<file path="src/rtl/mem_arbiter_pkg.sv">
// Shared definitions for the two-port memory arbiter: FSM state encoding and port indices.
package mem_arb_pkg;

  typedef enum logic [1:0] {
    IDLE = 2'd0,
    GNT0 = 2'd1,
    GNT1 = 2'd2,
    ACK  = 2'd3
  } state_e;

  localparam logic PORT_CORE = 1'b0;
  localparam logic PORT_LOAD = 1'b1;

  function automatic state_e gnt_state(input logic port);
    return (port == PORT_LOAD) ? GNT1 : GNT0;
  endfunction

endpackage

</file>
<file path="src/rtl/mem_arbiter_if.sv">
// Bus bundle between the core/loader requesters, the arbiter and the unified memory.
interface mem_arbiter_if #(
  parameter int AW = 32,
  parameter int DW = 32
);

  logic          req0;
  logic          we0;
  logic [AW-1:0] adr0;
  logic [DW-1:0] wd0;
  logic          ack0;
  logic [DW-1:0] rd0;

  logic          req1;
  logic          we1;
  logic [AW-1:0] adr1;
  logic [DW-1:0] wd1;
  logic          ack1;
  logic [DW-1:0] rd1;

  logic          mem_we;
  logic [AW-1:0] mem_adr;
  logic [DW-1:0] mem_wd;
  logic [DW-1:0] mem_rd;
  logic          busy;

  modport slave (
    input  req0, we0, adr0, wd0,
    output ack0, rd0,
    input  req1, we1, adr1, wd1,
    output ack1, rd1,
    output mem_we, mem_adr, mem_wd,
    input  mem_rd,
    output busy
  );

  modport master (
    output req0, we0, adr0, wd0,
    input  ack0, rd0,
    output req1, we1, adr1, wd1,
    input  ack1, rd1,
    input  mem_we, mem_adr, mem_wd,
    output mem_rd,
    input  busy
  );

endinterface

</file>
<file path="src/rtl/mem_arbiter.sv">
// Arbitrates core (port 0) and loader (port 1) onto one single-ported memory, 3 cycles per access.
// Build option MEM_ARB_RR_EN: round-robin tie-break; otherwise the core port always wins ties.
module mem_arbiter
  import mem_arb_pkg::*;
#(
  parameter int AW = 32,
  parameter int DW = 32
) (
  input  logic         clk,
  input  logic         reset,
  mem_arbiter_if.slave bus
);

  state_e        state_q, state_d;
  logic          ack_port_q, ack_port_d;
  logic [AW-1:0] adr_s;
  logic [DW-1:0] wd_s;
  logic          we_s;
  logic          ack0_s, ack1_s;
`ifdef MEM_ARB_RR_EN
  logic          ptr_q, ptr_d;
`endif

  // Next state; arbitration only happens from IDLE, so an ACK never re-grants.
  always_comb begin
    state_d    = state_q;
    ack_port_d = ack_port_q;
`ifdef MEM_ARB_RR_EN
    ptr_d      = ptr_q;
`endif
    case (state_q)
      IDLE: begin
        if (bus.req0 && bus.req1) begin
`ifdef MEM_ARB_RR_EN
          state_d = gnt_state(~ptr_q);
          ptr_d   = ~ptr_q;
`else
          state_d = gnt_state(PORT_CORE);
`endif
        end else if (bus.req0) begin
          state_d = gnt_state(PORT_CORE);
`ifdef MEM_ARB_RR_EN
          ptr_d   = PORT_CORE;
`endif
        end else if (bus.req1) begin
          state_d = gnt_state(PORT_LOAD);
`ifdef MEM_ARB_RR_EN
          ptr_d   = PORT_LOAD;
`endif
        end else begin
          state_d = IDLE;
        end
      end
      GNT0: begin
        state_d    = ACK;
        ack_port_d = PORT_CORE;
      end
      GNT1: begin
        state_d    = ACK;
        ack_port_d = PORT_LOAD;
      end
      ACK:     state_d = IDLE;
      default: state_d = IDLE;
    endcase
  end

  // State registers with synchronous reset; pointer resets to the loader so the core wins first.
  always_ff @(posedge clk) begin
    if (reset) begin
      state_q    <= IDLE;
      ack_port_q <= PORT_CORE;
`ifdef MEM_ARB_RR_EN
      ptr_q      <= PORT_LOAD;
`endif
    end else begin
      state_q    <= state_d;
      ack_port_q <= ack_port_d;
`ifdef MEM_ARB_RR_EN
      ptr_q      <= ptr_d;
`endif
    end
  end

  // Memory command mux: requesters hold their command stable, so it is passed straight through.
  always_comb begin
    adr_s = bus.adr0;
    wd_s  = bus.wd0;
    we_s  = 1'b0;
    case (state_q)
      GNT0: begin
        adr_s = bus.adr0;
        wd_s  = bus.wd0;
        we_s  = bus.we0;
      end
      GNT1: begin
        adr_s = bus.adr1;
        wd_s  = bus.wd1;
        we_s  = bus.we1;
      end
      default: begin
        adr_s = bus.adr0;
        wd_s  = bus.wd0;
        we_s  = 1'b0;
      end
    endcase
  end

  assign ack0_s = (state_q == ACK) && (ack_port_q == PORT_CORE);
  assign ack1_s = (state_q == ACK) && (ack_port_q == PORT_LOAD);

  assign bus.mem_adr = adr_s;
  assign bus.mem_wd  = wd_s;
  assign bus.mem_we  = we_s;
  assign bus.ack0    = ack0_s;
  assign bus.ack1    = ack1_s;
  assign bus.rd0     = ack0_s ? bus.mem_rd : {DW{1'b0}};
  assign bus.rd1     = ack1_s ? bus.mem_rd : {DW{1'b0}};
  assign bus.busy    = (state_q != IDLE);

endmodule

</file>
<file path="src/flat_wrapper.sv">
// flat-port wrapper written by rule: the top's interface ports become plain ports
module mem_arbiter_flat import mem_arb_pkg::*;
#(
  parameter int AW = 32,
  parameter int DW = 32
)
  (clk, reset, bus_req0, bus_we0, bus_adr0, bus_wd0, bus_ack0, bus_rd0, bus_req1, bus_we1, bus_adr1, bus_wd1, bus_ack1, bus_rd1, bus_mem_we, bus_mem_adr, bus_mem_wd, bus_mem_rd, bus_busy);
  mem_arbiter_if #(.AW(AW), .DW(DW)) bus_i ();
  input  logic clk;
  input  logic reset;
  input wire logic [$bits(bus_i.req0)-1:0] bus_req0;
  input wire logic [$bits(bus_i.we0)-1:0] bus_we0;
  input wire logic [$bits(bus_i.adr0)-1:0] bus_adr0;
  input wire logic [$bits(bus_i.wd0)-1:0] bus_wd0;
  output wire logic [$bits(bus_i.ack0)-1:0] bus_ack0;
  output wire logic [$bits(bus_i.rd0)-1:0] bus_rd0;
  input wire logic [$bits(bus_i.req1)-1:0] bus_req1;
  input wire logic [$bits(bus_i.we1)-1:0] bus_we1;
  input wire logic [$bits(bus_i.adr1)-1:0] bus_adr1;
  input wire logic [$bits(bus_i.wd1)-1:0] bus_wd1;
  output wire logic [$bits(bus_i.ack1)-1:0] bus_ack1;
  output wire logic [$bits(bus_i.rd1)-1:0] bus_rd1;
  output wire logic [$bits(bus_i.mem_we)-1:0] bus_mem_we;
  output wire logic [$bits(bus_i.mem_adr)-1:0] bus_mem_adr;
  output wire logic [$bits(bus_i.mem_wd)-1:0] bus_mem_wd;
  input wire logic [$bits(bus_i.mem_rd)-1:0] bus_mem_rd;
  output wire logic [$bits(bus_i.busy)-1:0] bus_busy;
  assign bus_i.req0 = bus_req0;
  assign bus_i.we0 = bus_we0;
  assign bus_i.adr0 = bus_adr0;
  assign bus_i.wd0 = bus_wd0;
  assign bus_ack0 = bus_i.ack0;
  assign bus_rd0 = bus_i.rd0;
  assign bus_i.req1 = bus_req1;
  assign bus_i.we1 = bus_we1;
  assign bus_i.adr1 = bus_adr1;
  assign bus_i.wd1 = bus_wd1;
  assign bus_ack1 = bus_i.ack1;
  assign bus_rd1 = bus_i.rd1;
  assign bus_mem_we = bus_i.mem_we;
  assign bus_mem_adr = bus_i.mem_adr;
  assign bus_mem_wd = bus_i.mem_wd;
  assign bus_i.mem_rd = bus_mem_rd;
  assign bus_busy = bus_i.busy;
  mem_arbiter #(.AW(AW), .DW(DW)) u_core (.clk(clk), .reset(reset), .bus(bus_i));
endmodule
</file>
<file path="config.mk">
export PLATFORM = ihp-sg13g2
export DESIGN_NAME = mem_arbiter_flat
export DESIGN_NICKNAME = d
export VERILOG_FILES = /design/src/rtl/mem_arbiter_pkg.sv /design/src/rtl/mem_arbiter_if.sv /design/src/rtl/mem_arbiter.sv /design/src/flat_wrapper.sv
export SDC_FILE = /design/constraint.sdc
export NUM_CORES = 1
export LEC_CHECK = 0
export BUFFER_PORTS_ARGS = -buffer_cell sg13g2_buf_2
export CORE_MARGIN = 20
export CORE_UTILIZATION = 31
export DETAILED_ROUTE_END_ITERATION = 6
export PLACE_DENSITY_LB_ADDON = 0.2
export SYNTH_ARGS = -nofsm -noshare
export SYNTH_HDL_FRONTEND = slang
export SYNTH_SLANG_ARGS = --single-unit
</file>
<file path="constraint.sdc">
create_clock -name clk -period 1.15 [get_ports clk]
set_input_delay 0.0575 -clock clk [delete_from_list [all_inputs] [get_ports clk]]
set_output_delay 0.0575 -clock clk [all_outputs]
set_load 0.01 [all_outputs]
</file>
<file path="ihp-sg13g2_excerpts/config.mk">
# Some lines of ihp-sg13g2/config.mk
# A value set with ?= is a default, which the design's own settings replace.
export DONT_USE_CELLS += \
sg13g2_lgcp_1 \
sg13g2_sighold \
sg13g2_slgcp_1 \
sg13g2_dfrbp_2
export IO_PLACER_V ?= Metal2
export IO_PLACER_H ?= Metal3
export CORE_MARGIN ?= 17.5
export PLACE_DENSITY ?= 0.65
export MIN_ROUTING_LAYER    ?= Metal2
export MAX_ROUTING_LAYER    ?= Metal5
</file>
<file path="ihp-sg13g2_excerpts/tech.lef">
# Some lines of ihp-sg13g2/lef/sg13g2_tech.lef
LAYER Metal2
  TYPE ROUTING ;
  DIRECTION VERTICAL ;
  PITCH 0.48 ;
  WIDTH 0.20 ;
END Metal2
LAYER Metal3
  TYPE ROUTING ;
  DIRECTION HORIZONTAL ;
  PITCH 0.42 ;
  WIDTH 0.20 ;
END Metal3
LAYER Metal4
  TYPE ROUTING ;
  DIRECTION VERTICAL ;
  PITCH 0.48 ;
  WIDTH 0.20 ;
END Metal4
LAYER Metal5
  TYPE ROUTING ;
  DIRECTION HORIZONTAL ;
  PITCH 0.42 ;
  WIDTH 0.20 ;
END Metal5
# Some lines of ihp-sg13g2/lef/sg13g2_stdcell.lef
SITE CoreSite
  CLASS CORE ;
  SIZE 0.48 BY 3.78 ;
END CoreSite
</file>
<file path="ihp-sg13g2_excerpts/setRC.tcl">
# Some lines of ihp-sg13g2/setRC.tcl
# Resistance in kohm and capacitance in pF, per um of wire. Final timing uses extracted values instead.
set_layer_rc -layer Metal2 -resistance 2.53519E-03 -capacitance 1.69121E-04
set_layer_rc -layer Metal3 -resistance 1.54329E-03 -capacitance 1.82832E-04
set_layer_rc -layer Metal4 -resistance 6.31424E-04 -capacitance 1.66454E-04
set_layer_rc -layer Metal5 -resistance 6.84051E-04 -capacitance 8.57431E-05
set_wire_rc -signal -resistance 2.07259E-03 -capacitance 1.73072E-04
set_wire_rc -clock -resistance 2.48603E-03 -capacitance 1.44812E-04
</file>
<file path="ihp-sg13g2_excerpts/cells.lib">
/* An excerpt, not the whole library; the values are those that the flow read. It holds, for a
   selection of cell families, the type with the most instances after synthesis (run 1). Some cells
   of the worst setup path after layout (run 1) are included. Delay tables are given for some arcs
   of that path, cut to the rows and columns near its slews and loads. Everything else is left out.
   */
/* ihp-sg13g2/lib/sg13g2_stdcell_typ_1p20V_25C.lib */
library (sg13g2_stdcell_typ_1p20V_25C) {
  delay_model : table_lookup;
  capacitive_load_unit (1,pf);
  leakage_power_unit : "1pW";
  time_unit : "1ns";
  voltage_unit : "1V";
  nom_temperature : 25;
  nom_voltage : 1.2;
  operating_conditions (sg13g2_stdcell_typ_1p20V_25C) {
    process : 1;
    temperature : 25;
    voltage : 1.2;
  }
  lu_table_template (TIMING_DELAY_7x7ds1) {
    variable_1 : input_net_transition;
    variable_2 : total_output_net_capacitance;
  }
  cell (sg13g2_and2_1) {
    area : 9.072;
    cell_leakage_power : 137.61;
    pin (X) {
      direction : "output";
      function : "(A*B)";
      timing () {
        related_pin : "B";
        timing_sense : positive_unate;
        timing_type : combinational;
        cell_rise (TIMING_DELAY_7x7ds1) {
          index_1 ("0.0186, 0.0966");
          index_2 ("0.001, 0.0234");
          values ( \
            "0.0708644, 0.139707", \
            "0.101782, 0.171414" \
          );
        }
      }
    }
    pin (A) {
      direction : "input";
      capacitance : 0.00254256;
      rise_capacitance : 0.00254437;
      fall_capacitance : 0.00254074;
    }
    pin (B) {
      direction : "input";
      capacitance : 0.00253612;
      rise_capacitance : 0.0025895;
      fall_capacitance : 0.00248274;
    }
  }
  cell (sg13g2_and2_2) {
    area : 10.8864;
    pin (X) {
      direction : "output";
      function : "(A*B)";
      timing () {
        related_pin : "B";
        timing_sense : positive_unate;
        timing_type : combinational;
        cell_rise (TIMING_DELAY_7x7ds1) {
          index_1 ("0.0186, 0.0966");
          index_2 ("0.001, 0.0468, 0.078");
          values ( \
            "0.0863817, 0.164218, 0.208246", \
            "0.119986, 0.198528, 0.24261" \
          );
        }
      }
    }
    pin (A) {
      direction : "input";
      capacitance : 0.00253864;
      rise_capacitance : 0.00254264;
      fall_capacitance : 0.00253463;
    }
    pin (B) {
      direction : "input";
      capacitance : 0.00255322;
      rise_capacitance : 0.00261141;
      fall_capacitance : 0.00249503;
    }
  }
  cell (sg13g2_buf_2) {
    area : 9.072;
    pin (X) {
      direction : "output";
      function : "A";
      timing () {
        related_pin : "A";
        timing_sense : positive_unate;
        timing_type : combinational;
        cell_rise (TIMING_DELAY_7x7ds1) {
          index_1 ("0.0186, 0.0966, 0.174");
          index_2 ("0.001, 0.0468");
          values ( \
            "0.0560683, 0.126202", \
            "0.0935084, 0.164723", \
            "0.117733, 0.190429" \
          );
        }
      }
    }
    pin (A) {
      direction : "input";
      capacitance : 0.00261926;
      rise_capacitance : 0.002663;
      fall_capacitance : 0.00257552;
    }
  }
  cell (sg13g2_buf_8) {
    area : 23.5872;
    cell_leakage_power : 692.69;
    pin (X) {
      direction : "output";
      function : "A";
    }
    pin (A) {
      direction : "input";
      capacitance : 0.00856578;
      rise_capacitance : 0.00870885;
      fall_capacitance : 0.00842272;
    }
  }
  cell (sg13g2_dfrbpq_1) {
    area : 48.9888;
    pin (Q) {
      direction : "output";
      function : "IQ";
      timing () {
        related_pin : "CLK";
        timing_sense : non_unate;
        timing_type : rising_edge;
        cell_rise (TIMING_DELAY_7x7ds1) {
          index_1 ("0.0186, 0.0966, 0.174");
          index_2 ("0.001, 0.0234, 0.039");
          values ( \
            "0.156312, 0.221556, 0.264872", \
            "0.193883, 0.259702, 0.303134", \
            "0.219552, 0.28525, 0.328671" \
          );
        }
      }
    }
    pin (CLK) {
      direction : "input";
      capacitance : 0.00276968;
      rise_capacitance : 0.00296935;
      fall_capacitance : 0.00253673;
    }
    pin (D) {
      direction : "input";
      capacitance : 0.00141962;
      rise_capacitance : 0.00140953;
      fall_capacitance : 0.00142972;
    }
    pin (RESET_B) {
      direction : "input";
      capacitance : 0.00508666;
      rise_capacitance : 0.00509659;
      fall_capacitance : 0.00507838;
    }
    ff (IQ,IQN) {
      clear : "RESET_B'";
      clocked_on : "CLK";
      next_state : "D";
    }
  }
  cell (sg13g2_mux2_1) {
    area : 18.144;
    cell_leakage_power : 246.339;
    pin (X) {
      direction : "output";
      function : "(!S*A0)+(S*A1)";
    }
    pin (A0) {
      direction : "input";
      capacitance : 0.00278055;
      rise_capacitance : 0.00282301;
      fall_capacitance : 0.00273808;
    }
    pin (A1) {
      direction : "input";
      capacitance : 0.00288461;
      rise_capacitance : 0.0029269;
      fall_capacitance : 0.00284232;
    }
    pin (S) {
      direction : "input";
      capacitance : 0.00505031;
      rise_capacitance : 0.00509659;
      fall_capacitance : 0.00500403;
    }
  }
}
</file>
# Word level (Yosys, flattened, before mapping)
# Index checks and enable logic that the tools add are counted.
[word_totals] ff_bits=3 input_bits=166 out_inout_bits=132 word_cells=23
[op_classes] n_bitwise=1 eq_ne=3 n_mux=10 n_reduce_logical=7
[op_table] cell="$mux 32" count=4
[op_table] cell="$mux 2" count=3
[op_table] cell="$pmux 2 s3" count=1
[op_table] cell="$eq 2x2->1 const B" count=2
[op_table] cell="$pmux 1 s2" count=2
[op_table] cell="$reduce_bool 2->1" count=2
[op_table] cell="$logic_and 1x1->1" count=3
[op_table] cell="$eq 2x1->1 const B" count=1
[op_table] cell="$logic_not 2->1" count=1
[op_table] cell="$reduce_or 2->1" count=1
[op_table] cell="$not 1->1" count=1

# Depth between registers and ports, before layout
# Gate-level depths: netlist (run 1).
[logic_depth] word_depth=4 depth_mapped=5 depth_no_buf=3

# Worst setup path after synthesis (run 1)
# OpenSTA, ideal clock, no wires.
[synth_timing] path_kind="register -> output" from="reg u_core.state_q[1]" to="out bus_rd1[22]" arrival_ns=0.694 setup_slack_ns=0.398 stages_incl_launch_ff=6 n_path_buf=2 path_cell_list="dfrbpq_1 > and2_2 > and2_1 > buf_8 > buf_8 > and2_1"
[synth_between] elab_chain_cells=3
[synth_lines] item="start, declared" line="mem_arbiter.sv:14" text="state_e state_q, state_d;"
[synth_lines] item="start signal, assigned" line="mem_arbiter.sv:76" text="state_q <= state_d;"
[synth_lines] item="$eq 2x2->1" line="mem_arbiter.sv:109" text="assign ack1_s = (state_q == ACK) && (ack_port_q == PORT_LOAD);"
[synth_lines] item="$logic_and 1x1->1" line="mem_arbiter.sv:109"
[synth_lines] item="via bus_ack1" line="flat_wrapper.sv:21" text="output wire logic [$bits(bus_i.ack1)-1:0] bus_ack1;"
[synth_lines] item="$mux 32" line="mem_arbiter.sv:117" text="assign bus.rd1 = ack1_s ? bus.mem_rd : {DW{1'b0}};"
[synth_lines] item="end, declared" line="flat_wrapper.sv:22" text="output wire logic [$bits(bus_i.rd1)-1:0] bus_rd1;"
# The timed path passes the listed nets, and every way through them passes these cells.

# Worst setup path in the final report (run 1)
[layout_timing] from="reg u_core.state_q[0]" to="out bus_rd1[5]"
[layout_between] elab_chain_cells=3
[layout_lines] item="$eq 2x2->1" line="mem_arbiter.sv:109"
[layout_lines] item="$logic_and 1x1->1" line="mem_arbiter.sv:109"
[layout_lines] item="$mux 32" line="mem_arbiter.sv:117"
# Every way passes these cells.

# The excerpt's cells in the synthesized netlist (run 1)
[synth_cell_usage] cell_type="mux2_1" count=64 area_um2=1161.2
[synth_cell_usage] cell_type="and2_1" count=64 area_um2=580.6
[synth_cell_usage] cell_type="buf_8" count=13 area_um2=306.6
[synth_cell_usage] cell_type="dfrbpq_1" count=3 area_um2=147.0
[synth_cell_usage] cell_type="buf_2" count=2 area_um2=18.1
[synth_cell_usage] cell_type="and2_2" count=1 area_um2=10.9
[synth_cell_usage] cell_type="types not in the excerpt (11)" count=18 area_um2=147.0
[synth_cell_usage] cell_type="total" count=165 area_um2=2371.4

# Worst setup path after layout (run 1), arc by arc
# Loads are pin plus wire capacitance. Wire resistance can move a delay away from a plain table lookup.
[layout_launch] path_kind="register -> output" launch_clk_at_ns=0.1497
[layout_arcs] cell_type="dfrbpq_1" pins="CLK -> Q" edge_in_out="rise -> rise" wire_delay_in_ns=0.0000 input_transition_ns=0.0248 load_pF=0.0182 cell_delay_ns=0.2094 t_out_ns=0.3591
[layout_arcs] cell_type="and2_2" pins="B -> X" edge_in_out="rise -> rise" wire_delay_in_ns=0.0002 input_transition_ns=0.0817 load_pF=0.0130 cell_delay_ns=0.1341 t_out_ns=0.4933
[layout_arcs] cell_type="and2_1" pins="B -> X" edge_in_out="rise -> rise" wire_delay_in_ns=0.0001 input_transition_ns=0.0442 load_pF=0.0125 cell_delay_ns=0.1164 t_out_ns=0.6098
[layout_arcs] cell_type="buf_2" pins="A -> X" edge_in_out="rise -> rise" wire_delay_in_ns=0.0001 input_transition_ns=0.0628 load_pF=0.0285 cell_delay_ns=0.1196 t_out_ns=0.7295
[layout_arcs] cell_type="buf_2" pins="A -> X" edge_in_out="rise -> rise" wire_delay_in_ns=0.0004 input_transition_ns=0.0682 load_pF=0.0277 cell_delay_ns=0.1211 t_out_ns=0.8509
[layout_arcs] cell_type="and2_1" pins="B -> X" edge_in_out="rise -> rise" wire_delay_in_ns=0.0003 input_transition_ns=0.0667 load_pF=0.0037 cell_delay_ns=0.0983 t_out_ns=0.9495
[layout_arcs] cell_type="buf_2" pins="A -> X" edge_in_out="rise -> rise" wire_delay_in_ns=0.0000 input_transition_ns=0.0295 load_pF=0.0149 cell_delay_ns=0.0825 t_out_ns=1.0320
[layout_path_end] arrival_ns=1.0322 required_time_ns=1.0925 setup_slack_ns=0.0603

==> flow_summary.json, run 1 <==
{
  "status": "complete, no violations",
  "root_buffer": "buf_4",
  "placed_area_mm2": 0.004946,
  "die_area_mm2": 0.01625,
  "grt_antenna_before_repair": 0,
  "relSlewSlack_pct": 91.40,
  "fin_area_mm2": 0.005066,
  "p_comb_share_pct": 74.6,
  "cts_buffer_depth": 2,
  "reg2reg_depth": 4,
  "cts_sinks": 3,
  "fin_skew_ps": 1.774,
  "layout_setup_ws_ps": 60.28,
  "taps": 0,
  "grt_pass1_wl_um": 19770,
  "gp_congestion": 0.6974,
  "ys_top_cells_by_count": "64 x and2_1, 64 x mux2_1, 13 x buf_8",
  "fin_nets": 643,
  "seqPwrFrac_pct": 14.1,
  "layout.cells.non_filler": 476,
  "crit_fanout": 7,
  "grt_max_degree": 9,
  "path_cells": "and2_2 -> and2_1 -> buf_2 -> buf_2 -> and2_1 -> buf_2",
  "synth-seq-cells": 3,
  "cts_buffers": 3,
  "hold_class": "input pin to flop",
  "crit_type": "flop to output port",
  "start_util_pct": 32.82,
  "fp.dieW_um": 127.5,
  "dieHeight_um": 127.5,
  "swShare_pct": 33.43,
  "slew_viol_final": 0,
  "syn_avg_cell_area_um2": 14.37,
  "p_int_uw": 769.5,
  "power_mw": 1.156,
  "cts_tree": "done",
  "netlist_top_cells_area": "mux2_1 49%, and2_1 24%, buf_8 13%",
  "vias_per_cell": 4.691,
  "grt_use_total_pct": 11.68,
  "critPathLaunchType": "flop",
  "synth_top_area_share_pct": 48.97,
  "holdWs_ps": 33.71,
  "yosys.area.top_type": "mux2_1",
  "min_path_cells": 2,
  "crit_path_end_kind": "output port",
  "slowest_stage": "dfrbpq_1",
  "port_buffers": 297,
  "area_growth_pct": 113.6,
  "wire_per_inst_um": 31.29,
  "critical_path.most_common_cell": "buf_2",
  "regArea_um2": 148.8,
  "finalSetupViolations": 0,
  "yosysWarnings": 1,
  "p_per_area_mw_per_mm2": 228.2,
  "dr_total_vias": 2233,
  "max_stage_delay_ps": 210,
  "detail-route-antenna-nets": 0,
  "worstPathRequired_ps": 1090,
  "p_leak_nw": 185.9,
  "hpwl_um": 13890,
  "path_buf_inv": 3,
  "drt_wl_total_um": 14890,
  "synth_ff_type": "dfrbpq_1",
  "drv_cap": 0,
  "period_share_pct": 94.76,
  "fillers": 369,
  "drcViolationCount": 0,
  "critical_path.top_delay_family": "simple AND/OR/NAND/NOR gates",
  "final_hold_viol_count": 0,
  "dp.cells": 470,
  "min_period_ps": 1090,
  "fmax_ghz": 0.9177,
  "drive_gt1_share_pct": 67.44,
  "netlist_area_mm2": 0.002371,
  "cp.depth": 6,
  "final_util_pct": 70.12,
  "core-area_mm2": 0.007225,
  "overflow": 0,
  "clk_pin_slew_ps": 30,
  "finalSetupTns_ps": 0,
  "rows": 22,
  "diodes": 0,
  "synthCells": 165,
  "pre_cts_ws_ps": 52.59,
  "rsz0062_at_grt": "false",
  "p_switching_uw": 386.5,
  "h-tree-depth": 1,
  "tightest_slew_ps": 215.6,
  "clk_latency_ps": 150,
  "grt_pass1_vias": 2297,
  "ys_seq_area_share_pct": 6.197,
  "multiInputGateArea_mm2": 0.001871,
  "ios": 298,
  "vdd_ir_drop_max_mv": 6.515,
  "dr.pass1.iters": 4,
  "yosysUniqueCellTypes": 17,
  "drt_iter0_drc": 114,
  "clkPwrFrac_pct": 11.3,
  "postCtsHoldBufs": 0,
  "cp.arrival_ps": 1030,
  "drv_fanout": 0
}
==> what timing repair did <==
action	4_1_cts	5_1_grt
pin swaps	0	1
setup buffers	0	2
setup endpoints to repair	62	63
resized for setup	9	10
==> worst paths after layout <==
check | from | end | slack (ps)
max reg2reg | u_core.state_q[0] | u_core.ack_port_q | 440
min reg2reg | u_core.ack_port_q | u_core.ack_port_q | 340
min | reset | u_core.ack_port_q | 30
max | u_core.state_q[0] | bus_rd1[5] | 60
==> placed cells by master, fill, tap and decap left out <==
| master | netlist | routed |
|---|---|---|
| tiehi | 1 | 3 |
| nor3_1 | 2 | 2 |
| inv_1 | 3 | 4 |
| dfrbpq_1 | 3 | 2 |
| nand2_1 | 1 | 1 |
| and2_1 | 64 | 63 |
| mux2_1 | 64 | 64 |
| a21oi_1 | 2 | 2 |
| and2_2 | 1 | 2 |
| buf_8 | 13 | 2 |
| dfrbpq_2 | 0 | 1 |
| buf_1 | 0 | 7 |
| inv_2 | 1 | 1 |
| buf_4 | 0 | 9 |
| nand3b_1 | 1 | 1 |
| o21ai_1 | 2 | 2 |
| buf_2 | 2 | 305 |
| nand2_2 | 1 | 1 |
| or2_1 | 1 | 1 |
| nor2_1 | 3 | 3 |
==> cell families (layout without fill, tap and decap cells) <==
group,count (synthesis),count (layout),synth area share [%]
and+or+nand+nor,74,74,28.31
AOI/OAI and AO/OA,4,4,1.530
muxes,64,64,48.97
buffers and inverters,19,328,14.69
other,1,3,0.3060
DFF,3,3,6.197
==> layer usage <==
layer,vias to the layer above,global-route usage (%),wire length (um)
Metal2,1027,27.19,7207
Metal1,1168,-,-
Metal3,38,20.30,7430
Metal5,-,0,0
Metal4,0,0,256
==> power groups by stage <==
stage               sequential, mW  clock (mW)  combinational, mW
floorplan                    0.161           0              0.433
global placement             0.162           0              0.827
detailed placement           0.163           0              0.838
CTS                          0.162       0.132              0.847
global route                 0.164       0.138              0.914
finish                       0.163       0.131              0.863
==> flip-flops by register name, indices dropped and copies added, names as in the netlist <==
register	cells
u_core.state_q	2
u_core.ack_port_q	1
==> area by class of cell <==
type / instances / share of cell area [%]
sequential: 3 / 2.937
clock buffer: 3 / 0.8596
clock inverter: 1 / 0.1074
multi-input combinational: 142 / 36.93
timing repair buffer: 320 / 58.27
tie: 3 / 0.4298
inverter: 4 / 0.4656
Note: power is estimated with default switching activity, not from simulation.
==> inputs of run 2 (changes only) <==
--- a/config.mk
+++ b/config.mk
@@ -5,11 +5,14 @@
 export SDC_FILE = /design/constraint.sdc
 export NUM_CORES = 1
 export LEC_CHECK = 0
+export ABC_AREA = 1
 export BUFFER_PORTS_ARGS = -buffer_cell sg13g2_buf_2
 export CORE_MARGIN = 20
-export CORE_UTILIZATION = 31
+export CORE_UTILIZATION = 33
 export DETAILED_ROUTE_END_ITERATION = 6
+export MAX_ROUTING_LAYER = Metal4
 export PLACE_DENSITY_LB_ADDON = 0.2
+export SETUP_SLACK_MARGIN = 0.3
 export SYNTH_ARGS = -nofsm -noshare
 export SYNTH_HDL_FRONTEND = slang
 export SYNTH_SLANG_ARGS = --single-unit
==> run 2 against run 1 <==
Effect of this change: flip-flop and latch count is the same; global-route usage up 5.2 points; maximum frequency is 3.2% higher; count of clock-buffer cells in the layout stayed put; routed wire length rose by 20%; critical path depth up 2; clock skew up 0.82 ps; die area is 3.2% higher; non-clock buffer count rose by 36.
==> flow_summary.json, run 2 <==
{
  "largest_reg_flops": 2,
  "yosysUniqueCellTypes": 14,
  "final_hold_viol_count": 0,
  "grt_antenna_before_repair": 0,
  "finalSetupTns_ps": 0,
  "slowest_stage": "dfrbpq_2",
  "critPathLaunchType": "flop",
  "dr_wl_metal3_um": 7135,
  "finalSetupViolations": 0,
  "taps": 0,
  "synthCells": 337,
  "detail-route-antenna-nets": 0,
  "relSlewSlack_pct": 95.97,
  "gp_congestion": 0.8253,
  "overflow": 0,
  "cts_buffers": 3,
  "die_area_mm2": 0.01677,
  "diodes": 0,
  "dr.pass1.iters": 5,
  "syn_avg_cell_area_um2": 7.844,
  "min_period_ps": 1055,
  "p_leak_nw": 137.1,
  "ys_top_cells_by_count": "199 x nand2_1, 71 x nor2_1, 35 x inv_1",
  "drcViolationCount": 0,
  "area_growth_pct": 139.3,
  "grt_use_total_pct": 16.88,
  "yosys.area.top_type": "nand2_1",
  "post-synth-top-count-cell": "nand2_1",
  "drt_iter0_drc": 233,
  "p_per_area_mw_per_mm2": 220.5,
  "critical_path.most_common_cell": "buf_1",
  "yosysWarnings": 1,
  "vdd_ir_drop_max_mv": 3.976,
  "drv_fanout": 0,
  "critical_path.top_delay_family": "buffers and inverters",
  "mostFrequentLayoutCells": "305 x buf_2, 196 x nand2_1, 57 x nor2_2",
  "ios": 298,
  "ys_seq_area_share_pct": 5.559,
  "netlist_top_cells_area": "nand2_1 55%, nor2_1 19%, inv_1 7.2%",
  "crit_path_end_kind": "output port",
  "drv_cap": 0,
  "fin_nets": 846,
  "period_share_pct": 91.78,
  "path_cells": "nand2_2 -> buf_1 -> nor2b_2 -> inv_4 -> buf_1 -> buf_1 -> nor2_1 -> buf_2",
  "path_buf_inv": 5,
  "cts_buffer_depth": 2,
  "crit_type": "flop to output port",
  "rsz0062_at_grt": "true",
  "max_stage_delay_ps": 200,
  "port_buffers": 297,
  "cp.arrival_ps": 1000,
  "fin_skew_ps": 2.596,
  "wl_metal2_um": 9919,
  "synth-seq-cells": 3,
  "tightest_slew_ps": 101.1,
  "dr_wl_metal4_um": 827,
  "h-tree-depth": 1,
  "regMostFlops": "u_core.state_q",
  "rows": 22,
  "worstPathRequired_ps": 1090,
  "power_mw": 1.395,
  "cts_sinks": 3,
  "drt_wl_total_um": 17880,
  "crit_fanout": 7,
  "synth_ff_type": "dfrbpq_1",
  "clk_latency_ps": 150,
  "dieHeight_um": 129.5,
  "grt_pass1_vias": 2842,
  "grt_pass1_wl_um": 21330,
  "core-area_mm2": 0.007425,
  "postCtsHoldBufs": 0,
  "slew_viol_final": 0,
  "fp.dieW_um": 129.5,
  "dr_total_vias": 3259,
  "root_buffer": "buf_4",
  "netlist_area_mm2": 0.002644,
  "fin_area_mm2": 0.006325,
  "grt_max_degree": 9,
  "wire_per_inst_um": 26.34,
  "hold_class": "input pin to flop",
  "drive_gt1_share_pct": 59.65,
  "vias_per_cell": 4.800,
  "cts_tree": "done",
  "placed_area_mm2": 0.005349,
  "holdWs_ps": 100.6,
  "status": "complete, no violations",
  "layout_commonest_cell": "buf_2",
  "top_regs": "u_core.state_q x2, u_core.ack_port_q x1",
  "start_util_pct": 35.61,
  "fmax_ghz": 0.9475,
  "hpwl_um": 14450,
  "synth_top_area_share_pct": 54.63,
  "clk_pin_slew_ps": 30
}
run 2: path summary, 6_finish.rpt:
kind / start / end / slack, ps / cells after the start
min: bus_req0 / u_core.state_q[0] / 100 / 3
max reg2reg: u_core.state_q[1] / u_core.ack_port_q / 350 / 7
min reg2reg: u_core.ack_port_q / u_core.ack_port_q / 330 / 2
max: u_core.state_q[1] / bus_rd1[6] / 90 / 8
run 2: area by class of cell:
class,instances,area [um2]
clock inverters,1,5.443
clock buffers,3,43.55
inverters,38,215.9
multi-input cells,275,2224
fillers,329,1100
repair buffers,356,3663
tie cells,3,21.77
flip-flops and latches,3,150.6
run 2: logic make-up (layout without fill, tap and decap cells):
kind of cell	after synthesis	in the layout	synth area share, %
simple gates	275	275	76.18
flops	3	3	5.559
buf+inv	58	398	17.98
other cells	1	3	0.2745
run 2: worst min-delay path, delay by kind of cell:
kind          cells  cell delay (ps)
simple gates      2               90
buf+inv           1               70
run 2: metrics by stage:
| step | setup slack, ps | cells | utilization (%) |
|---|---|---|---|
| finish | 94.54 | 679 | 85.19 |
| global route | 26.30 | 679 | 85.19 |
| CTS | 174.1 | 671 | 79.03 |
| detailed placement | 170.3 | 650 | 72.04 |
| global placement | 242.1 | 650 | 72.04 |
| floorplan | 450.6 | 339 | - |
run 2: metal layers:
layer	share of wire, %	up-vias	GRT usage, %
Metal1	-	1647	-
Metal2	55	1480	32.63
Metal3	40	132	17.72
Metal4	4.6	0	0
Metal5	0	-	-
run 2: report_power, final:
group	internal [mW]	total (mW)	switching, mW
combinational	0.576	1.10	0.521
clock	0.0972	0.134	0.0364
sequential	0.156	0.164	0.00764
run 2: what timing repair did:
| item | CTS | global route |
|---|---|---|
| setup endpoints to repair | 127 | 130 |
| setup buffers | 17 | 8 |
| gates resized for setup | 81 | 57 |
| pin swaps | 2 | 5 |
